==> config.mk <==
export PLATFORM = ihp-sg13g2
export DESIGN_NAME = instruction_fetch
export DESIGN_NICKNAME = d
export VERILOG_FILES = /design/src/rtl/core_pkg.sv /design/src/rtl/fetch_skid_buffer.sv /design/src/rtl/fetch_skid_checker.sv /design/src/rtl/instruction_fetch.sv
export SDC_FILE = /design/constraint.sdc
export NUM_CORES = 1
export LEC_CHECK = 0
export ABC_AREA = 1
export BUFFER_PORTS_ARGS = -buffer_cell sg13g2_buf_2
export CAP_MARGIN = 0
export CORE_MARGIN = 20
export CORE_UTILIZATION = 51
export CTS_BUF_LIST = sg13g2_buf_8
export DETAILED_ROUTE_END_ITERATION = 8
export MAX_ROUTING_LAYER = Metal4
export PLACE_DENSITY = 0.76
export SKIP_LAST_GASP = 1
export SYNTH_ARGS = -nofsm -noshare
export SYNTH_HDL_FRONTEND = slang
export SYNTH_SLANG_ARGS = --single-unit
==> constraint.sdc <==
create_clock -name clk -period 4.05 [get_ports clk]
set_input_delay 0 -clock clk [delete_from_list [all_inputs] [get_ports clk]]
set_output_delay 0 -clock clk [all_outputs]
set_load 0.01 [all_outputs]
==> src/rtl/core_pkg.sv <==
// Shared fetch-stage types, constants and the issue-credit helper.
package core_pkg;
  localparam int INSTR_WIDTH = 32;
  localparam int XLEN        = 32;

  localparam logic [XLEN-1:0]        IMEM_BASE_ADDRESS = 32'h01000000;
  localparam logic [INSTR_WIDTH-1:0] NOP_INSTRUCTION   = 32'h11111111;
  localparam logic [XLEN-1:0]        PC_STEP           = 32'h00000004;

  typedef struct packed {
    logic [INSTR_WIDTH-1:0] instr;
    logic [XLEN-1:0]        pc;
  } fetch_entry_t;

  localparam fetch_entry_t RESET_ENTRY = '{instr: NOP_INSTRUCTION, pc: 32'h00000000};

  // A new request may go out only if the buffer still has room for it after
  // this cycle's accept and the response already in flight.
  function automatic logic issue_allowed(input logic [1:0] held,
                                         input logic       accept,
                                         input logic       pending);
    logic [2:0] occupancy;
    occupancy = {1'b0, held} - {2'b00, accept} + {2'b00, pending};
    return (occupancy <= 3'd1);
  endfunction
endpackage

==> src/rtl/fetch_skid_buffer.sv <==
// Output entry plus one skid entry absorbing decode back-pressure.
module fetch_skid_buffer
  import core_pkg::*;
(
  input  logic         clk,
  input  logic         reset,
  input  logic         flush,
  input  logic         push,
  input  fetch_entry_t push_entry,
  input  logic         pop,
  output logic         out_valid,
  output fetch_entry_t out_entry,
  output logic [1:0]   held
);
  logic         out_valid_r;
  logic         skid_valid_r;
  fetch_entry_t out_entry_r;
  fetch_entry_t skid_entry_r;

  logic         pop_s;
  logic         out_valid_next_s;
  logic         skid_valid_next_s;
  fetch_entry_t out_entry_next_s;
  fetch_entry_t skid_entry_next_s;

  assign pop_s = pop & out_valid_r;

  // Next-state selection: flush, refill from skid, fill output, or spill to skid.
  always_comb begin
    out_valid_next_s  = out_valid_r;
    skid_valid_next_s = skid_valid_r;
    out_entry_next_s  = out_entry_r;
    skid_entry_next_s = skid_entry_r;
    if (flush) begin
      out_valid_next_s  = 1'b0;
      skid_valid_next_s = 1'b0;
    end else if (pop_s && skid_valid_r) begin
      out_valid_next_s  = 1'b1;
      out_entry_next_s  = skid_entry_r;
      skid_valid_next_s = push;
      skid_entry_next_s = push ? push_entry : skid_entry_r;
    end else if (pop_s || !out_valid_r) begin
      out_valid_next_s  = push;
      out_entry_next_s  = push ? push_entry : out_entry_r;
    end else if (push) begin
      skid_valid_next_s = 1'b1;
      skid_entry_next_s = push_entry;
    end else begin
      out_valid_next_s  = out_valid_r;
    end
  end

  // Entry storage.
  always_ff @(posedge clk or posedge reset) begin
    if (reset) begin
      out_valid_r  <= 1'b0;
      skid_valid_r <= 1'b0;
      out_entry_r  <= RESET_ENTRY;
      skid_entry_r <= RESET_ENTRY;
    end else begin
      out_valid_r  <= out_valid_next_s;
      skid_valid_r <= skid_valid_next_s;
      out_entry_r  <= out_entry_next_s;
      skid_entry_r <= skid_entry_next_s;
    end
  end

  assign out_valid = out_valid_r;
  assign out_entry = out_entry_r;
  assign held      = {1'b0, out_valid_r} + {1'b0, skid_valid_r};

  fetch_skid_checker u_checker (
    .clk        (clk),
    .reset      (reset),
    .push       (push),
    .pop        (pop_s),
    .out_valid  (out_valid_r),
    .skid_valid (skid_valid_r)
  );
endmodule

==> src/rtl/fetch_skid_checker.sv <==
// Invariant checks for the two-entry fetch buffer.
module fetch_skid_checker (
  input logic clk,
  input logic reset,
  input logic push,
  input logic pop,
  input logic out_valid,
  input logic skid_valid
);
  // A response must never arrive while both entries stay occupied.
  no_overflow_a: assert property (@(posedge clk) disable iff (reset)
    !(push && out_valid && skid_valid && !pop));

  // The skid entry is only ever used behind a full output entry.
  skid_behind_out_a: assert property (@(posedge clk) disable iff (reset)
    (skid_valid |-> out_valid));
endmodule

==> src/rtl/instruction_fetch.sv <==
// Fetch stage: PC generation, instruction memory requests and redirect handling.
module instruction_fetch
  import core_pkg::*;
#(
  parameter logic [XLEN-1:0] RESET_PC = IMEM_BASE_ADDRESS
) (
  input  logic                   clk,
  input  logic                   reset,
  output logic                   imemReadEnable,
  output logic [XLEN-1:0]        imemAddress,
  input  logic [INSTR_WIDTH-1:0] imemInstruction,
  input  logic                   redirectValid,
  input  logic [XLEN-1:0]        redirectTarget,
  output logic                   fetchValid,
  input  logic                   fetchReady,
  output logic [INSTR_WIDTH-1:0] fetchInstruction,
  output logic [XLEN-1:0]        fetchPc
);
  logic [XLEN-1:0] pc_r;
  logic [XLEN-1:0] resp_pc_r;
  logic            pending_r;

  logic            accept_s;
  logic            issue_s;
  logic            push_s;
  logic [1:0]      held_s;
  logic            out_valid_s;
  fetch_entry_t    out_entry_s;
  fetch_entry_t    push_entry_s;

  assign accept_s = out_valid_s & fetchReady;
  assign issue_s  = ~reset & ~redirectValid & issue_allowed(held_s, accept_s, pending_r);
  // A redirect drops the response that is already on its way back.
  assign push_s   = pending_r & ~redirectValid;
  assign push_entry_s = '{instr: imemInstruction, pc: resp_pc_r};

  // Program counter and in-flight request tracking.
  always_ff @(posedge clk or posedge reset) begin
    if (reset) begin
      pc_r      <= RESET_PC;
      resp_pc_r <= 32'h00000000;
      pending_r <= 1'b0;
    end else begin
      pending_r <= issue_s;
      if (redirectValid) begin
        pc_r <= redirectTarget;
      end else if (issue_s) begin
        pc_r      <= pc_r + PC_STEP;
        resp_pc_r <= pc_r;
      end else begin
        pc_r <= pc_r;
      end
    end
  end

  fetch_skid_buffer u_buffer (
    .clk        (clk),
    .reset      (reset),
    .flush      (redirectValid),
    .push       (push_s),
    .push_entry (push_entry_s),
    .pop        (accept_s),
    .out_valid  (out_valid_s),
    .out_entry  (out_entry_s),
    .held       (held_s)
  );

  assign imemReadEnable   = issue_s;
  assign imemAddress      = pc_r;
  assign fetchValid       = out_valid_s;
  assign fetchInstruction = out_entry_s.instr;
  assign fetchPc          = out_entry_s.pc;
endmodule

==> results.py, run 1 <==
metrics = {
    "status": {
        "status": "finished with violations",
        "violations": "max-fanout violations",
    },
    "detailed_routing": {
        "first_pass_iters": 6,
        "metal3_length_mm": 13.9,
        "drt.antenna.violating_nets": 0,
        "route.metal4.wl_microns": 605,
        "drt-initial-drc-count": 390,
        "drc_errors": 0,
        "totalWireLength_mm": 31.1,
        "wl_per_cell_microns": 24.0,
        "vias": 7430,
        "routed_via_density": 5.73,
        "wl_metal2_mm": 16.5,
    },
    "logic_synthesis": {
        "synth_warnings": 1,
        "synth-seq-cells": 195,
        "synth_top_area_cell": "dfrbpq_1",
        "ys_types": 22,
        "synth_area_leaders": "dfrbpq_1, o21ai_1, nand2_1",
        "ys_seq_area_frac": 0.606,
        "synth_top_area_share": 0.606,
        "syn_area_sq_mm": 0.0158,
        "postSynthAreaPerCell_sq_um": 16.3,
        "synth_cells": 964,
        "syn_nets": 1032,
    },
    "setup_path": {
        "reg2reg_depth": 12,
        "crit_type": "register to register",
        "r2r_slack_ns": 1.69,
        "end_kind": "register",
        "slowest_delay_ns": 0.26,
        "r2r-start": "imemAddress[2]",
        "cp_max_fo": 6,
        "crit_chain": "nand3_1 > nor3_2 > nand4_1 > nor3_2 > nand4_1 > nor3_2 > nand4_1 > nor3_2 > nand3_1 > nand2_1 > nand3_1 > nand2_1",
        "critPathRequiredTime_ns": 4.24,
        "cp_slowest_cell": "nand4_1",
        "worst_path_most_repeated_cell": "nor3_2",
        "arrival_ns": 2.55,
        "cp-start-kind": "register",
        "reg2reg_to": "imemAddress[29]",
    },
    "die": {
        "fp.dieH_microns": 216,
        "fp.dieW_microns": 216,
        "start_util": 0.529,
        "tap-cell-count": 0,
        "core_sq_mm": 0.0298,
        "rows": 45,
        "pin_count": 166,
        "dieArea_sq_mm": 0.0466,
    },
    "timing": {
        "relSlewSlack": 0.846,
        "fanout_violations": 1,
        "layout_setup_ws_ns": 1.69,
        "skew_ns": 0.00617,
        "min_period_ns": 2.36,
        "setup_tns_ns": 0,
        "slew_violations": 0,
        "rsz0062_at_grt": "no",
        "hold_viol": 0,
        "worstMarginPinSlew_ns": 0.387,
        "setup_violations": 0,
        "fmax_mhz": 423,
        "finalCritPeriodShare": 0.583,
    },
    "power": {
        "power_density_mw_per_mm2": 260,
        "leakage_nw": 773,
        "irDropWorstVdd_uv": 2300,
        "p_total_mw": 5.16,
    },
    "grt": {
        "grt_max_degree": 17,
        "grt_pass1_wl_mm": 48.5,
        "grt_pass1_vias": 7602,
        "overflow": 0,
        "antenna_found_initial": 0,
        "grt_usage": 0.123,
    },
    "cells_and_area": {
        "n_antenna_cell": 0,
        "fin_util": 0.667,
        "fin_nets": 1363,
        "num-fill-cells": 1388,
        "synthToLayoutAreaGrowth_pct": 26.1,
        "final_common_cell": "dfrbpq_1",
        "final_cell_mix": "dfrbpq_1, nand2_1, buf_2",
        "drive_gt1_frac": 0.169,
    },
    "cts": {
        "clkLatencyLatePin_ns": 0.31,
        "cts_inserted_buffers": 49,
        "cts_resized": 0,
        "clk_pin_slew_ns": 0.03,
        "h-tree-depth": 5,
        "clkSinkCount": 195,
        "cts_setup_buffers": 0,
        "cts_root_buf": "buf_8",
        "ctsLongestPathBuffers": 3,
        "cts_tree": "done",
    },
    "worst_hold_path": {
        "hold_path.class": "input port to async pin",
    },
    "place": {
        "place.gp.congestion": 0.695,
        "dp_slack_ns": 1.73,
        "io_buffer_count": 165,
        "dp_hpwl_mm": 22.7,
    },
    "job": {
        "maxCapViolCount": 0,
    },
}
==> per-layer routing <==
metal / global-route usage / vias up / part of all wire
Metal2: 0.218 / 3303 / 0.53
Metal3: 0.144 / 116 / 0.45
Metal4: 0.00144 / 0 / 0.019
Metal1: - / 4011 / -
Metal5: - / - / 0
==> logic make-up after synthesis <==
family / after synthesis / share of synthesized area
and+or+nand+nor: 319 / 0.156
AOI/OAI and AO/OA: 282 / 0.166
buffers and inverters: 158 / 0.0625
xor gates and xnor gates: 8 / 0.00737
DFF: 195 / 0.606
muxes: 2 / 0.00230
==> timing repair <==
item	CTS	global route
endpoints found under the setup margin	0	0
hold buffers	68	0
hold endpoints to repair	97	0
==> metrics by stage <==
stage / std cells / area, sq um / hold WS [ns]
after floorplan: 964 / 15800 / 0.0815
after global placement: 1176 / 17600 / 0.154
after detailed placement: 1176 / 17600 / 0.157
after CTS: 1296 / 19900 / 0.0578
after global routing: 1296 / 19900 / 0.0685
final: 1296 / 19900 / 0.0487
==> flip-flops by register name (all words and copies together) (netlist names) <==
register               count
u_buffer.out_entry        64
u_buffer.skid_entry_r     64
imemAddress               32
resp_pc_r                 32
pending_r                  1
u_buffer.out_valid         1
u_buffer.skid_valid_r      1
==> synthesized netlist by cell type <==
| cell | instances |
|---|---|
| nand2_2 | 1 |
| and3_1 | 1 |
| o21ai_1 | 158 |
| buf_2 | 1 |
| buf_1 | 62 |
| nor3_2 | 4 |
| inv_1 | 94 |
| dfrbpq_1 | 195 |
| mux2_1 | 2 |
| a221oi_1 | 1 |
| nand3b_1 | 1 |
| nor3_1 | 6 |
| xnor2_1 | 8 |
| nand4_1 | 6 |
| nand2b_1 | 5 |
| a22oi_1 | 25 |
| nand2_1 | 171 |
| a21oi_1 | 97 |
| nand3_1 | 25 |
| buf_4 | 1 |
| a21o_1 | 1 |
| nor2_1 | 99 |
==> how the worst max path moves through the flow <==
stage                              start              end  slack (ns)
after floorplan                    reset    resp_pc_r[10]        0.08
after global placement    imemAddress[2]  imemAddress[28]        1.84
after detailed placement  imemAddress[2]  imemAddress[29]        1.73
after CTS                 imemAddress[2]  imemAddress[29]        1.74
after global routing      imemAddress[2]  imemAddress[29]        1.40
final                     imemAddress[2]  imemAddress[29]        1.69
==> critical path: cells and delay by family (launching register included) <==
| family | cells | cell delay [ns] |
|---|---|---|
| and+or+nand+nor | 12 | 1.99 |
| DFF | 1 | 0.24 |
==> report_power, final <==
part           total (mW)  switching (mW)  internal, mW
Combinational       0.612           0.335         0.277
Sequential           3.14           0.125          3.02
Clock                1.41           0.520         0.888
==> layout make-up <==
type,count,area (sq um),share of cell area
inverter,94,512,0.0258
clock buffer,49,1160,0.0582
multi-input combinational,611,5220,0.263
sequential,195,9550,0.481
clock inverter,3,16.3,0.000822
timing repair buffer,344,3410,0.172
(Power assumes the default switching activity.)
==> run 2, diff against run 1 <==
- ABC_AREA: 1 -> 0
- CORE_UTILIZATION: 51 -> 57
- PLACE_DENSITY: 0.76 -> 0.8
- clock period: 4.05 -> 2.3 ns (I/O delays scaled with it)
==> results.py, run 2 <==
metrics = {
    "cells_and_area": {
        "fin_nets": 1227,
        "final_cell_mix": "dfrbpq_1, buf_2, a21oi_1",
        "n_antenna_cell": 0,
        "final_common_cell": "dfrbpq_1",
        "instances_no_fill": 1160,
        "synthToLayoutAreaGrowth_pct": 25.3,
        "drive_gt1_frac": 0.191,
    },
    "timing": {
        "min_period_ns": 1.88,
        "worstMarginPinSlew_ns": 0.611,
        "layout_setup_ws_ns": 0.419,
        "slew_violations": 0,
        "finalCritPeriodShare": 0.818,
        "setup_tns_ns": 0,
        "skew_ns": 0.00747,
        "hold_viol": 0,
        "rsz0062_at_grt": "no",
        "setup_violations": 0,
        "fanout_violations": 1,
        "fmax_mhz": 532,
        "relSlewSlack": 0.756,
    },
    "logic_synthesis": {
        "synth_top_area_cell": "dfrbpq_1",
        "synth-seq-cells": 195,
        "synth.area.mux_share": 0.102,
        "synth_area_leaders": "dfrbpq_1, mux2_1, a21oi_1",
        "synthFlopType": "dfrbpq_1",
        "synth_compound_area_frac": 0.0979,
        "ys_seq_area_frac": 0.596,
        "ys_types": 26,
        "synth_warnings": 1,
        "postSynthAreaPerCell_sq_um": 19.4,
        "synth_cells": 827,
        "syn_area_sq_mm": 0.0160,
        "synth_top_area_share": 0.596,
        "syn_nets": 895,
        "synth-xor-area-share": 0.0217,
        "synth_comb_area_leader": "simple AND/OR/NAND/NOR gates",
        "yosys.cell_count.top_type": "dfrbpq_1",
        "yosys.area_share.simple": 0.141,
        "synth_common_cells": "dfrbpq_1, a21oi_1, mux2_1, nor2_1",
    },
    "setup_path": {
        "cp_num_cells": 6,
        "cp_max_fo": 8,
        "cp_slowest_cell": "dlygate4sd3_1",
        "critPathTopFamily": "simple AND/OR/NAND/NOR gates",
        "crit_chain": "nand3_1 > or4_1 > nor4_2 > nand2b_1 > nand4_1 > dlygate4sd3_1",
        "crit_buf_inv": 1,
        "arrival_ns": 2.07,
        "slowest_delay_ns": 0.39,
        "crit_type": "register to register",
        "end_kind": "register",
        "critPathRequiredTime_ns": 2.49,
        "reg2reg_depth": 6,
        "cp-start-kind": "register",
    },
    "worst_hold_path": {
        "whs_path_depth": 3,
        "hold_path.class": "input port to register",
    },
    "place": {
        "io_buffer_count": 165,
        "dp_slack_ns": 0.697,
        "place.gp.congestion": 0.683,
        "placed_cells": 1042,
        "dp_hpwl_mm": 23.5,
    },
    "status": {
        "status": "finished with violations",
        "violations": "max-fanout violations",
    },
    "power": {
        "power_density_mw_per_mm2": 455,
        "p_total_mw": 9.14,
        "irDropWorstVdd_uv": 4380,
        "leakage_nw": 611,
    },
    "grt": {
        "top_usage_layer": "Metal2",
        "use_metal4": 0.000208,
        "metal2_usage": 0.255,
        "grt_max_degree": 17,
        "grt_use_metal3": 0.161,
        "antenna_found_initial": 0,
        "grt_usage": 0.140,
        "overflow": 0,
        "grt_pass1_wl_mm": 50.7,
        "grt_pass1_vias": 7356,
    },
    "detailed_routing": {
        "drt.antenna.violating_nets": 0,
        "metal3_length_mm": 14.8,
        "first_pass_iters": 4,
        "drc_errors": 0,
        "wl_metal2_mm": 17.2,
        "wl_per_cell_microns": 28.1,
        "drt-initial-drc-count": 340,
        "routed_via_density": 6.00,
        "route.metal4.wl_microns": 582,
        "vias": 6956,
        "totalWireLength_mm": 32.6,
    },
    "die": {
        "tap-cell-count": 0,
        "fp.dieW_microns": 208,
        "start_util": 0.590,
        "pin_count": 166,
        "dieArea_sq_mm": 0.0431,
        "fp.dieH_microns": 208,
        "rows": 43,
        "core_sq_mm": 0.0272,
    },
    "cts": {
        "cts_tree": "done",
        "clkLatencyLatePin_ns": 0.31,
        "cts_setup_buffers": 0,
        "ctsLongestPathBuffers": 3,
        "cts_inserted_buffers": 49,
        "clkSinkCount": 195,
        "cts_root_buf": "buf_8",
        "h-tree-depth": 5,
        "clk_pin_slew_ns": 0.03,
    },
    "job": {
        "maxCapViolCount": 0,
    },
}
-- run 2: cell type report --
type                       instances  area (sq um)
clock inverter                     3          16.3
clock buffer                      49          1160
timing repair buffer             347          3430
sequential                       195          9550
inverter                          20           114
multi-input combinational        546          5810
fill                            1094          7070
-- run 2: repair_timing --
action,4_1_cts,5_1_grt
hold buffers,66,0
hold endpoints to repair,97,0
gates resized for setup,0,0
-- run 2: worst paths after layout --
kind | from | end | slack [ns]
max | imemAddress[2] | imemAddress[29] | 0.42
min | redirectValid | resp_pc_r[2] | 0.05
max reg2reg | imemAddress[2] | imemAddress[29] | 0.42
min reg2reg | u_buffer.skid_entry_r[44] | u_buffer.skid_entry_r[44] | 0.29
max in group asynchronous | reset | u_buffer.skid_entry_r[11] | 1.45
min in group asynchronous | reset | imemAddress[18] | 0.16
-- run 2: kinds of logic after synthesis --
family | after synthesis
simple gates | 261
flops | 195
buf+inv | 86
mux | 90
xor+xnor | 24
compound gates | 171
-- run 2: worst min-delay path, cell delays in order --
cell and delay, ns:
buf_2 0.07, nor3_1 0.10, mux2_1 0.11
-- run 2: layer usage --
| metal | up-vias | part of all wire |
|---|---|---|
| Metal4 | 0 | 0.018 |
| Metal3 | 98 | 0.45 |
| Metal5 | - | 0 |
| Metal1 | 3658 | - |
| Metal2 | 3200 | 0.53 |
-- run 2: power breakdown --
| group | internal [mW] | total (mW) | switching (mW) |
|---|---|---|---|
| clock | 1.56 | 2.49 | 0.922 |
| combinational | 0.549 | 1.03 | 0.481 |
| sequential | 5.36 | 5.63 | 0.268 |
| total | 7.47 | 9.14 | 1.67 |
-- run 2: stage by stage --
step | area, sq um | utilization | hold WS (ns)
floorplan | 16000 | - | 0.0813
global placement | 17800 | 0.657 | 0.151
detailed placement | 17800 | 0.657 | 0.155
CTS | 20100 | 0.740 | 0.0293
global route | 20100 | 0.740 | 0.0323
finish | 20100 | 0.740 | 0.0451
==> run 3, diff against run 2 <==
- CORE_UTILIZATION: 57 -> 52
- PLACE_DENSITY: 0.8 -> 0.77
- clock period: 2.3 -> 1.67 ns (I/O delays scaled with it)
==> results.py, run 3 (same netlist as run 2, synthesis figures left out) <==
metrics = {
    "detailed_routing": {
        "wl_per_cell_microns": 28.1,
        "wl_metal2_mm": 17.1,
        "drt-initial-drc-count": 316,
        "metal3_length_mm": 14.8,
        "drc_errors": 0,
        "route.metal4.wl_microns": 838,
        "first_pass_iters": 4,
        "drt.antenna.violating_nets": 0,
        "vias": 7000,
        "routed_via_density": 6.01,
        "totalWireLength_mm": 32.7,
    },
    "setup_path": {
        "cp_max_fo": 8,
        "crit_type": "register to register",
        "arrival_ns": 1.66,
        "critPathRequiredTime_ns": 1.86,
        "cp-start-kind": "register",
        "end_kind": "register",
    },
    "timing": {
        "skew_ns": 0.00581,
        "finalCritPeriodShare": 0.885,
        "rsz0062_at_grt": "no",
        "layout_setup_ws_ns": 0.193,
        "slew_violations": 0,
        "setup_tns_ns": 0,
        "min_period_ns": 1.48,
        "fanout_violations": 1,
        "setup_violations": 0,
        "relSlewSlack": 0.886,
        "worstMarginPinSlew_ns": 0.287,
        "holdWs_ns": 0.0114,
        "fmax_mhz": 677,
        "hold_viol": 0,
    },
    "place": {
        "dp_slack_ns": 0.237,
        "io_buffer_count": 165,
        "dp_hpwl_mm": 23.7,
        "place.gp.congestion": 0.677,
    },
    "power": {
        "power_density_mw_per_mm2": 625,
        "p_seq_frac": 0.613,
        "leakage_nw": 764,
        "irDropWorstVdd_uv": 5120,
        "clock_power_share": 0.274,
        "p_int_mw": 10.3,
        "power_frac_comb": 0.113,
        "p_switching_mw": 2.32,
        "switching_share": 0.184,
    },
    "grt": {
        "grt_use_metal3": 0.152,
        "grt_usage": 0.131,
        "grt_pass1_vias": 7414,
        "grt_pass1_wl_mm": 50.8,
        "antenna_found_initial": 0,
        "grt_max_degree": 17,
        "use_metal4": 0.000768,
        "top_usage_layer": "Metal2",
        "metal2_usage": 0.234,
        "overflow": 0,
    },
    "cts": {
        "hold_buffers": 66,
        "cts_root_buf": "buf_8",
        "ctsLongestPathBuffers": 3,
        "h-tree-depth": 5,
        "cts_inserted_buffers": 49,
        "clkSinkCount": 195,
        "clk_pin_slew_ns": 0.03,
        "cts_tree": "done",
        "cts_resized": 0,
        "clkLatencyLatePin_ns": 0.31,
        "cts_setup_buffers": 0,
    },
    "die": {
        "core_sq_mm": 0.0298,
        "pin_count": 166,
        "fp.dieW_microns": 216,
        "fp.dieH_microns": 216,
        "tap-cell-count": 0,
        "dieArea_sq_mm": 0.0464,
        "start_util": 0.538,
        "rows": 45,
    },
    "cells_and_area": {
        "num-fill-cells": 1333,
        "drive_gt1_frac": 0.198,
        "final_common_cell": "dfrbpq_1",
        "n_antenna_cell": 0,
        "fin_util": 0.677,
        "fin_nets": 1232,
        "synthToLayoutAreaGrowth_pct": 25.9,
        "final_cell_mix": "dfrbpq_1, buf_2, a21oi_1",
    },
    "worst_hold_path": {
        "hold_path.class": "input port to register",
    },
    "status": {
        "status": "finished with violations",
        "violations": "max-fanout violations",
    },
    "job": {
        "maxCapViolCount": 0,
    },
}
## run 3: metrics by stage
step | cells | cell area (sq um) | power [mW]
final | 1165 | 20200 | 12.6
after global routing | 1165 | 20200 | 13.1
after CTS | 1165 | 20200 | 12.7
after detailed placement | 1047 | 17900 | 9.11
after global placement | 1047 | 17900 | 9.06
after floorplan | 827 | 16000 | 8.42
## run 3: layer usage
metal,vias up,share of wire
Metal2,3195,0.52
Metal1,3668,-
Metal3,137,0.45
Metal5,-,0
Metal4,0,0.026
## run 3: power by group through the flow
stage               combinational [mW]  sequential [mW]  clock [mW]
CTS                               1.43             7.74        3.48
global placement                  1.30             7.76           0
floorplan                        0.674             7.74           0
global route                      1.58             7.81        3.68
finish                            1.42             7.73        3.45
detailed placement                1.32             7.78           0
## run 3: final timing paths
| kind | slack (ns) | cells past startpoint | startpoint | end |
|---|---|---|---|---|
| min in group asynchronous | 0.37 | 3 | reset | u_buffer.out_entry[25] |
| max in group asynchronous | 0.53 | 6 | reset | u_buffer.out_entry[22] |
| hold / removal | 0.01 | 3 | redirectValid | pending_r |
| setup / recovery | 0.19 | 6 | imemAddress[10] | imemAddress[24] |
| hold reg to reg | 0.28 | 2 | u_buffer.skid_entry_r[60] | u_buffer.skid_entry_r[60] |
| setup reg to reg | 0.19 | 6 | imemAddress[10] | imemAddress[24] |
## run 3: worst max-delay path: stages, from the launching register on
cell and delay (ns):
dfrbpq_1 0.25, nand4_1 0.19, or4_1 0.33, buf_2 0.17, nor4_1 0.20, xnor2_1 0.15
o21ai_1 0.07
## run 3: layout make-up
class / instances / area (sq um) / area share
multi-input combinational: 546 / 5810 / 0.288
sequential: 195 / 9550 / 0.474
inverter: 20 / 122 / 0.00603
timing repair buffer: 352 / 3510 / 0.174
clock buffer: 49 / 1160 / 0.0573
clock inverter: 3 / 16.3 / 0.000810
